File: src/rtl/add_serial_arb_if.sv
// rtl/add_serial_arb_if.sv - request/operand/result bundle for the shared serial adder
interface add_serial_arb_if;
  logic [1:0] req;
  logic [7:0] a0;
  logic [7:0] b0;
  logic [7:0] a1;
  logic [7:0] b1;
  logic [1:0] grant;
  logic       busy;
  logic       done_vld;
  logic       done_id;
  logic [7:0] out;
  logic       cout;

  // Requester side: drives requests and operands, observes results.
  modport master (
    output req, a0, b0, a1, b1,
    input  grant, busy, done_vld, done_id, out, cout
  );

  // Adder side: arbitrates, computes, reports.
  modport slave (
    input  req, a0, b0, a1, b1,
    output grant, busy, done_vld, done_id, out, cout
  );
endinterface

File: src/rtl/add_serial_arb.sv
// rtl/add_serial_arb.sv - two-requester arbiter sharing one bit-serial 8-bit adder
module add_serial_arb #(
  parameter int FAIR = 1
) (
  input  logic             clk,
  input  logic             rst,
  add_serial_arb_if.slave  bus
);

  localparam logic [1:0] S_IDLE = 2'd0;
  localparam logic [1:0] S_ADD  = 2'd1;
  localparam logic [1:0] S_DONE = 2'd2;

  localparam logic FAIR_EN = (FAIR != 0);

  logic [1:0] state_q, state_d;
  logic [7:0] a_q, a_d;
  logic [7:0] b_q, b_d;
  logic       carry_q, carry_d;
  logic [2:0] count_q, count_d;
  logic       ptr_q, ptr_d;
  logic [1:0] grant_q, grant_d;
  logic       done_vld_q, done_vld_d;
  logic       done_id_q, done_id_d;
  logic [7:0] out_q, out_d;
  logic       cout_q, cout_d;

  logic win;
  logic sum_bit;
  logic carry_nxt;

  // Winner select: a lone request always wins; a tie goes to the requester
  // that did not win last time (round-robin) or to requester 0 (fixed).
  always_comb begin
    win = bus.req[1];
    if (bus.req[0] && bus.req[1]) begin
      win = FAIR_EN ? ~ptr_q : 1'b0;
    end
  end

  // One full-adder slice, fed by the LSBs of the shifting operand registers.
  always_comb begin
    sum_bit   = a_q[0] ^ b_q[0] ^ carry_q;
    carry_nxt = (a_q[0] & b_q[0]) | (a_q[0] & carry_q) | (b_q[0] & carry_q);
  end

  // Next-state logic: capture in IDLE, eight shift/add steps in ADD, one
  // result-valid cycle in DONE. Results are left untouched until next capture.
  always_comb begin
    state_d    = state_q;
    a_d        = a_q;
    b_d        = b_q;
    carry_d    = carry_q;
    count_d    = count_q;
    ptr_d      = ptr_q;
    grant_d    = 2'b00;
    done_vld_d = 1'b0;
    done_id_d  = done_id_q;
    out_d      = out_q;
    cout_d     = cout_q;
    case (state_q)
      S_IDLE: begin
        if (bus.req != 2'b00) begin
          a_d       = win ? bus.a1 : bus.a0;
          b_d       = win ? bus.b1 : bus.b0;
          carry_d   = 1'b0;
          count_d   = 3'd0;
          out_d     = 8'h00;
          cout_d    = 1'b0;
          grant_d   = win ? 2'b10 : 2'b01;
          done_id_d = win;
          ptr_d     = win;
          state_d   = S_ADD;
        end
      end
      S_ADD: begin
        out_d   = {sum_bit, out_q[7:1]};
        carry_d = carry_nxt;
        a_d     = {1'b0, a_q[7:1]};
        b_d     = {1'b0, b_q[7:1]};
        count_d = count_q + 3'd1;
        if (count_q == 3'd7) begin
          state_d    = S_DONE;
          done_vld_d = 1'b1;
          cout_d     = carry_nxt;
        end
      end
      S_DONE: begin
        state_d = S_IDLE;
      end
      default: begin
        state_d = S_IDLE;
      end
    endcase
  end

  // State registers; reset aborts any operation in flight and biases the
  // first tie toward requester 0 by parking ptr on requester 1.
  always_ff @(posedge clk or negedge rst) begin
    if (!rst) begin
      state_q    <= S_IDLE;
      a_q        <= 8'h00;
      b_q        <= 8'h00;
      carry_q    <= 1'b0;
      count_q    <= 3'd0;
      ptr_q      <= 1'b1;
      grant_q    <= 2'b00;
      done_vld_q <= 1'b0;
      done_id_q  <= 1'b0;
      out_q      <= 8'h00;
      cout_q     <= 1'b0;
    end else begin
      state_q    <= state_d;
      a_q        <= a_d;
      b_q        <= b_d;
      carry_q    <= carry_d;
      count_q    <= count_d;
      ptr_q      <= ptr_d;
      grant_q    <= grant_d;
      done_vld_q <= done_vld_d;
      done_id_q  <= done_id_d;
      out_q      <= out_d;
      cout_q     <= cout_d;
    end
  end

  assign bus.grant    = grant_q;
  assign bus.busy     = (state_q != S_IDLE);
  assign bus.done_vld = done_vld_q;
  assign bus.done_id  = done_id_q;
  assign bus.out      = out_q;
  assign bus.cout     = cout_q;

endmodule
File: src/flat_wrapper.sv
// flat-port wrapper written by rule: the top's interface ports become plain ports
module add_serial_arb_flat 
#(
  parameter int FAIR = 1
)
  (clk, rst, bus_req, bus_a0, bus_b0, bus_a1, bus_b1, bus_grant, bus_busy, bus_done_vld, bus_done_id, bus_out, bus_cout);
  add_serial_arb_if bus_i ();
  input  logic clk;
  input  logic rst;
  input wire logic [$bits(bus_i.req)-1:0] bus_req;
  input wire logic [$bits(bus_i.a0)-1:0] bus_a0;
  input wire logic [$bits(bus_i.b0)-1:0] bus_b0;
  input wire logic [$bits(bus_i.a1)-1:0] bus_a1;
  input wire logic [$bits(bus_i.b1)-1:0] bus_b1;
  output wire logic [$bits(bus_i.grant)-1:0] bus_grant;
  output wire logic [$bits(bus_i.busy)-1:0] bus_busy;
  output wire logic [$bits(bus_i.done_vld)-1:0] bus_done_vld;
  output wire logic [$bits(bus_i.done_id)-1:0] bus_done_id;
  output wire logic [$bits(bus_i.out)-1:0] bus_out;
  output wire logic [$bits(bus_i.cout)-1:0] bus_cout;
  assign bus_i.req = bus_req;
  assign bus_i.a0 = bus_a0;
  assign bus_i.b0 = bus_b0;
  assign bus_i.a1 = bus_a1;
  assign bus_i.b1 = bus_b1;
  assign bus_grant = bus_i.grant;
  assign bus_busy = bus_i.busy;
  assign bus_done_vld = bus_i.done_vld;
  assign bus_done_id = bus_i.done_id;
  assign bus_out = bus_i.out;
  assign bus_cout = bus_i.cout;
  add_serial_arb #(.FAIR(FAIR)) u_core (.clk(clk), .rst(rst), .bus(bus_i));
endmodule
File: config.mk
export PLATFORM = ihp-sg13g2
export DESIGN_NAME = add_serial_arb_flat
export DESIGN_NICKNAME = d
export VERILOG_FILES = /design/src/rtl/add_serial_arb_if.sv /design/src/rtl/add_serial_arb.sv /design/src/flat_wrapper.sv
export SDC_FILE = /design/constraint.sdc
export NUM_CORES = 1
export LEC_CHECK = 0
export BUFFER_PORTS_ARGS = -buffer_cell sg13g2_buf_2
export CAP_MARGIN = 5
export CORE_ASPECT_RATIO = 1.1
export CORE_MARGIN = 18
export CORE_UTILIZATION = 57
export CTS_CLUSTER_SIZE = 4
export DETAILED_ROUTE_END_ITERATION = 7
export GPL_ROUTABILITY_DRIVEN = 0
export GPL_TIMING_DRIVEN = 0
export PLACE_DENSITY = 0.9
export SYNTH_ARGS = -nofsm -noshare
export SYNTH_HDL_FRONTEND = slang
export SYNTH_SLANG_ARGS = --single-unit
export TNS_END_PERCENT = 100
File: constraint.sdc
create_clock -name clk -period 2.8 [get_ports clk]
set_input_delay 0.42 -clock clk [delete_from_list [all_inputs] [get_ports clk]]
set_output_delay 0.42 -clock clk [all_outputs]
set_load 0.005 [all_outputs]
# --- Word level (Yosys, flattened, before mapping) ---
# Index checks and enable logic that the tools add are counted.
totals:
  register_bits: 36
  out_inout_bits: 14
op_classes:
  bitwise_logic: 8
  mux: 23
  add_sub_neg: 1
  eq_ne: 4
  n_reduce_logical: 9
op_table:
  columns: ["cell", "n"]
  rows:
  - ["one-hot mux 8 bit (2 select lines)", 3]
  - ["2-to-1 mux 8 bit", 5]
  - ["2-to-1 mux 2 bit", 5]
  - ["one-hot mux 3 bit (2 select lines)", 1]
  - ["AND reduction 2 bit", 3]
  - ["nonzero test 2 bit", 3]
  - ["2-to-1 mux 1 bit", 5]
  - ["!= test 2 x 1 -> 1 bit (second input constant)", 2]
  - ["one-hot mux 1 bit (2 select lines)", 2]
  - ["one-hot mux 2 bit (2 select lines)", 1]
  - ["adder 3 x 1 -> 3 bit (second input constant)", 1]
  - ["AND 1 bit", 3]
  - ["equality test 3 bit (second input constant)", 1]
  - ["2-to-1 mux 3 bit", 1]
  - ["AND reduction 3 bit", 1]
  - ["equality test 2 x 1 -> 1 bit (second input constant)", 1]
  - ["zero test 2 bit", 1]
  - ["OR 1 bit", 2]
  - ["XOR 1 bit", 2]
  - ["logical AND 1 bit", 1]
  - ["inverter 1 bit", 1]

# --- Logic depth before layout (Yosys ltp) ---
# Gate-level depths: netlist of the first run.
logic_depth:
  depth_word: 5
  depth_mapped: 7

# --- Worst setup path before layout of the first run ---
# No wires, ideal clock.
synth_path:
  kind: "input port to flip-flop"
  startpoint: "in bus_req[1]"
  endpoint: "reg u_core.a_q[5]"
  setup_time_ps: 138
  t_arrival_ps: 992
  stages: 7
  slack_ps: 1670
  required_ps: 2662
  n_path_buf: 3
  path_cell_list: "buf_8 > nor3_2 > or2_1 > buf_8 > nor2_2 > buf_8 > a221oi_1"
synth_via:
  elab_chain_cells: 5
  word_cells_on_any_way: 8
  classes_between: "1 x eq/ne; 4 x mux; 3 x reduce/logical"
synth_lines:
  columns: ["element", "line", "text"]
  rows:
  - ["start, declared", "flat_wrapper.sv:10", "input wire logic [$bits(bus_i.req)-1:0] bus_req;"]
  - ["logical AND 1 bit", "add_serial_arb.sv:36", "if (bus.req[0] && bus.req[1]) begin"]
  - ["2-to-1 mux 1 bit", "add_serial_arb.sv:36", null]
  - ["2-to-1 mux 8 bit", "add_serial_arb.sv:64", "a_d = win ? bus.a1 : bus.a0;"]
  - ["2-to-1 mux 8 bit", "add_serial_arb.sv:63", "if (bus.req != 2'b00) begin"]
  - ["one-hot mux 8 bit (2 select lines)", "add_serial_arb.sv:61", "case (state_q)"]
  - ["end signal, assigned", "add_serial_arb.sv:102", "a_q <= 8'h00;"]
  - ["end signal, assigned", "add_serial_arb.sv:114", "a_q <= a_d;"]
  - ["end, declared", "add_serial_arb.sv:17", "logic [7:0] a_q, a_d;"]
# Several ways; a longest one is shown, not always the timed one. The select of a mux whose other input is x is not followed.
# A chain may end at the register's enable or synchronous reset.

# --- Worst setup path in the final report of the first run ---
layout_path:
  startpoint: "in bus_req[0]"
  endpoint: "reg u_core.b_q[1]"
layout_via:
  elab_chain_cells: 5
  word_cells_on_any_way: 8
  classes_between: "1 x eq/ne; 4 x mux; 3 x reduce/logical"
layout_lines:
  columns: ["element", "line", "text"]
  rows:
  - ["logical AND 1 bit", "add_serial_arb.sv:36", null]
  - ["2-to-1 mux 1 bit", "add_serial_arb.sv:36", null]
  - ["2-to-1 mux 8 bit", "add_serial_arb.sv:65", "b_d = win ? bus.b1 : bus.b0;"]
  - ["2-to-1 mux 8 bit", "add_serial_arb.sv:63", null]
  - ["one-hot mux 8 bit (2 select lines)", "add_serial_arb.sv:61", null]
  - ["end signal, assigned", "add_serial_arb.sv:103", "b_q <= 8'h00;"]
  - ["end signal, assigned", "add_serial_arb.sv:115", "b_q <= b_d;"]
  - ["end, declared", "add_serial_arb.sv:18", "logic [7:0] b_q, b_d;"]
# Several ways; a longest one is shown, not always the timed one. The select of a mux whose other input is x is not followed.

==> impl_metrics.toml, run 1 <==
[yosys]
synth.top_cell.area_share_pct = 54.8
dominant_cell_by_count_in_the_synthesized_netlist = "dfrbpq_1"
postSynthNetCount = 221
post_synth_num_cell_types = 22
post_synth_main_area_contributors = "dfrbpq_1 (55%), a22oi_1 (7.4%), a221oi_1 (6.3%)"
synth.top_cells.by_count = "dfrbpq_1 (36), a22oi_1 (22), nor2_1 (20)"
synth-seq-cells = 36
yosysWarningCount = 1
synthesis.instances = 185
synthesis.area_mm2 = 0.00322
yosys.area.top_type = "dfrbpq_1"
synth-main-ff-cell = "dfrbpq_1"
synth_area_per_cell_um2 = 17.4
ys_seq_area_share_pct = 54.8

[worst_hold_path]
hp-start = "u_core.a_q[7]"
min_path_type = "flip-flop to flip-flop"

[sta]
setup_repair_after_global_routing_missed_its_margin = "false"
hold_violations = 0
layout_min_cycle_time_ns = 1.38
timing.final.crit_share_pct = 49.3
setup_viol = 0
tightestPinTransition_ns = 0.239
total_negative_slack_for_setup_checks_ns = 0
max_freq_mhz = 724
drv_fanout = 0
final.setup.worst_slack_ns = 1.42
timing.max_slew.rel_slack_pct = 90.5
maxSlewViolCount = 0
clock_skew_ns = 0.00534

[cells_and_area]
layout-area-overhead-vs-synth_pct = 22.3
layout.nets = 298
antenna_cells = 0
post_route_cell_area_mm2 = 0.00394
layout.filler_cells = 239
fraction_of_final_layout_cells_with_drive_strength_greater_than_1_pct = 26.1

[place]
dp_hpwl_mm = 5.29
port-buffer-count = 48
placed_cell_area_mm2 = 0.00378
dp_worst_setup_slack_ns = 1.19

[flow_run]
timing.max_cap.violations = 0

[detailed_routing]
via_per_inst = 6.14
drt_wl_total_mm = 6.63
antenna_left = 0
wl_per_cell_um = 25.1
routed-via-count = 1621
detail_route.drc_violations = 0
number_of_design_rule_violations_left_by_the_first_detailed_router_iteration = 105
detailedRoute.firstPassIterationCount = 6

[clocking]
cts_root_buffer = "buf_4"
cts-htree-levels = 3
clkSinkCount = 36
ctsResizeCount = 0
clock_path_buffers = 2
clk_transition_reported_paths_ns = 0.04
cts_inserted_buffers = 9
cts_tree = "built"
cts_post_setup_buffers_inserted = 0
post_cts_hold_buffer_count = 0
clock_latency_on_the_worst_skew_pair_ns = 0.22

[power]
leakagePower_uw = 0.118
power_density_over_the_cells_mw_per_mm2 = 477
power.ir.vdd_worst_uv = 5440

[floorplanning]
core_mm2 = 0.00537
starting_density_pct = 59.9
die_area_mm2 = 0.0124
vertical_extent_of_the_die_um = 115
rows = 20
well_tap_count = 0
i_o_pin_total = 50
dieWidth_um = 108

[critical_path]
critPathRequiredTime_ns = 2.87
crit_fanout = 8
slowest_stage = "a221oi_1"
worst-path-buf-inv = 5
path_class = "primary input to flip-flop"
critical_path.startpoint_type = "primary input"
crit_start = "bus_req[0]"
max_stage_delay_ns = 0.17
critical_path.cell_chain = "buf_2, nand2b_1, buf_4, buf_1, nand2_2, buf_4, buf_1, a22oi_1, a221oi_1"
critical_path.reg2reg.startpoint = "u_core.state_q[0]"
worst_path_arrival_ns = 1.45
crit_path_end_kind = "flip-flop"
cp_top_family = "buffers and inverters"

[global_routing]
grt_antenna_before_repair = 0
grt_pass1_wl_mm = 10.4
vias_in_the_first_global_route = 1632
globalRoute.totalOverflow = 0
grt_use_total_pct = 7.87
pin_count_of_the_biggest_net_entering_global_routing = 9

[status]
status = "finished clean"
[cells in the final DEF, fill, tap and decap left out]
cell,instances
buf_2,51
xnor2_1,2
inv_1,17
a21oi_1,7
buf_1,23
or2_1,3
and2_1,16
nor2_2,1
nand2_1,6
nand3_1,1
nor2b_1,15
dfrbpq_1,36
nand2_2,2
buf_4,11
nand2b_1,2
a22oi_1,22
a21o_1,3
nor2_1,20
a221oi_1,14
nor3_2,1
o21ai_1,8
buf_8,3
[where the power goes]
group	switching, uW	internal [uW]
registers	91.1	1010
logic	273	267
clock network	116	122
total	480	1400
[worst min-delay path: stages, from the launching register on]
cell      delay, ns
dfrbpq_1       0.18
nand2_1        0.04
o21ai_1        0.04
[cell families after synthesis]
| logic type | after synthesis | synth area share [%] |
|---|---|---|
| simple gates | 67 | 17.8 |
| xor+xnor | 2 | 0.903 |
| compound gates | 54 | 19.2 |
| flops | 36 | 54.8 |
| buf+inv | 26 | 7.28 |
[final timing paths]
check	endpoint	slack [ns]	cells after the start
worst max-delay path	u_core.b_q[1]	1.42	9
worst min-delay path	u_core.a_q[7]	0.29	2
worst max register to register	u_core.b_q[1]	1.47	8
worst min register to register	u_core.a_q[7]	0.29	2
max in group asynchronous	u_core.b_q[0]	1.83	3
min in group asynchronous	u_core.carry_q	0.40	1
[per-stage QoR]
stage               std cells  total power (uW)  hold WS, ns  util (%)
finish                    264              1880        0.291      73.3
global route              264              1980        0.316      73.3
global placement          233              1590        0.276      68.0
detailed placement        251              1640        0.281      70.4
CTS                       264              1880        0.293      73.3
floorplan                 185              1430        0.263         -
[registers in the layout, summed over array words and instances, names as in the netlist]
signal               flops
u_core.a_q               8
u_core.b_q               8
u_core.bus.cout          1
u_core.bus.done_id       1
u_core.bus.done_vld      1
u_core.bus.grant         2
u_core.bus.out           8
u_core.carry_q           1
u_core.count_q           3
u_core.ptr_q             1
u_core.state_q           2
[routing by layer]
layer	global-route usage [%]	up-vias	wire length (um)
Metal1	-	828	-
Metal2	20.6	737	3570
Metal3	11.5	56	2750
Metal4	0.434	0	309
Metal5	0	-	0
[layout make-up]
cell class / count / area (um^2) / area share (%)
plain buffers: 13 / 163 / 4.15
clock inverters: 4 / 21.8 / 0.553
clock buffers: 9 / 131 / 3.32
multi-input cells: 123 / 1220 / 31.0
inverters: 13 / 70.8 / 1.80
repair buffers: 66 / 566 / 14.4
flip-flops and latches: 36 / 1760 / 44.8
No activity file was read; power rests on OpenSTA's default activity.
==> run 2, diff against run 1 <==
CORE_UTILIZATION = 53   (was 57)
PLACE_DENSITY = 0.85   (was 0.9)
clock period = 1.45 ns   (was 2.8 ns; I/O delays follow)
==> impl_metrics.toml, run 2 (same netlist as run 1, synthesis figures left out) <==
[detailed_routing]
metal3_length_mm = 2.62
antenna_left = 0
wl_per_cell_um = 24.5
drt_wl_total_mm = 6.49
metal4WireLength_um = 155
detail_route.drc_violations = 0
detailedRoute.firstPassIterationCount = 4
routed-via-count = 1552
number_of_design_rule_violations_left_by_the_first_detailed_router_iteration = 88
via_per_inst = 5.86
routedLengthmetal2_mm = 3.71

[sta]
total_negative_slack_for_setup_checks_ns = 0
setup_repair_after_global_routing_missed_its_margin = "false"
holdWs_ns = 0.220
tightestPinTransition_ns = 0.230
clock_skew_ns = 0.00386
timing.final.crit_share_pct = 93.3
maxSlewViolCount = 0
setup_viol = 0
hold_violations = 0
drv_fanout = 0
layout_min_cycle_time_ns = 1.35
max_freq_mhz = 739
timing.max_slew.rel_slack_pct = 90.8

[cells_and_area]
antenna_cells = 0
layout-area-overhead-vs-synth_pct = 22.6
commonest_non_fill_non_tap_cells_in_the_layout = "buf_2 (52), dfrbpq_1 (36), buf_1 (23)"
most_common_cell_after_layout_fill_and_taps_aside = "buf_2"
fraction_of_final_layout_cells_with_drive_strength_greater_than_1_pct = 26.4
layout.nets = 299

[clocking]
post_cts_hold_buffer_count = 0
clock_latency_on_the_worst_skew_pair_ns = 0.22
clock_path_buffers = 2
cts_root_buffer = "buf_4"
clkSinkCount = 36
cts_tree = "built"
cts_inserted_buffers = 9
cts_post_setup_buffers_inserted = 0
cts-htree-levels = 3
clk_transition_reported_paths_ns = 0.04

[worst_hold_path]
min_path_type = "primary input to flip-flop"

[floorplanning]
rows = 21
core_mm2 = 0.00587
well_tap_count = 0
starting_density_pct = 54.8
dieWidth_um = 110
vertical_extent_of_the_die_um = 118
i_o_pin_total = 50
die_area_mm2 = 0.0130

[critical_path]
crit_path_end_kind = "flip-flop"
critical_path.startpoint_type = "flip-flop"
crit_fanout = 8
worst_path_arrival_ns = 1.43
path_class = "flip-flop to flip-flop"
critPathRequiredTime_ns = 1.53

[global_routing]
vias_in_the_first_global_route = 1670
grt_pass1_wl_mm = 10.1
grt_antenna_before_repair = 0
grt_use_total_pct = 7.05
globalRoute.totalOverflow = 0
pin_count_of_the_biggest_net_entering_global_routing = 9

[power]
leakagePower_uw = 0.143
power.ir.vdd_worst_uv = 5220
power_density_over_the_cells_mw_per_mm2 = 917

[place]
port-buffer-count = 48
dp_hpwl_mm = 5.08

[flow_run]
timing.max_cap.violations = 0

[status]
status = "finished clean"
==> run 2: cell types whose count changed in the layout (fill, tap and decap cells not counted), sizes merged <==
cell / before / now
buf: 88 / 89
==> run 2: layer usage <==
metal / track usage [%] / up-vias / share of wire, %
Metal5: 0 / - / 0
Metal2: 19.3 / 689 / 57
Metal4: 0 / 0 / 2.4
Metal1: - / 838 / -
Metal3: 10.1 / 25 / 40
==> run 2: final timing paths <==
check,from,to,slack (ns),cells past startpoint
max,u_core.state_q[0],u_core.b_q[0],0.1,8
min,bus_a1[7],u_core.a_q[7],0.22,3
max reg2reg,u_core.state_q[0],u_core.b_q[0],0.1,8
min reg2reg,u_core.b_q[7],u_core.b_q[7],0.29,2
max in group asynchronous,rst,u_core.a_q[2],0.56,4
min in group asynchronous,rst,u_core.state_q[1],0.34,2
==> run 2: report_power, final <==
group	switching, uW	internal [uW]	total (uW)
combinational	514	518	1030
clock	227	236	463
sequential	177	1950	2120
==> run 2: timing repair <==
item / CTS / global route
endpoints found under the setup margin: 0 / 1
gates resized for setup: 0 / 1
hold endpoints to repair: 0 / 0
==> run 2: layout make-up <==
class	count	area [um^2]
Clock buffer	9	131
Fill cell	301	1920
Buffer	13	163
Inverter	13	70.8
Sequential cell	36	1760
Timing Repair Buffer	67	575
Multi-Input combinational cell	123	1220
Clock inverter	4	21.8
==> run 2: through the flow <==
step,setup slack (ns),cells,power (uW),utilization (%),cell area (um^2)
floorplan,0.522,185,2770,-,3220
global placement,0.373,233,3080,62.2,3650
detailed placement,0.0249,252,3170,64.6,3790
CTS,0.109,265,3630,67.2,3940
global route,0.0108,265,3810,67.2,3940
finish,0.0977,265,3620,67.2,3940
==> run 2: critical path, cell delays in order, from the launching register on <==
cell and delay (ns):
dfrbpq_1 0.19, buf_1 0.16, nor3_2 0.08, nor2_1 0.09, buf_2 0.11, buf_1 0.17, buf_2 0.14, buf_1 0.17
a221oi_1 0.12
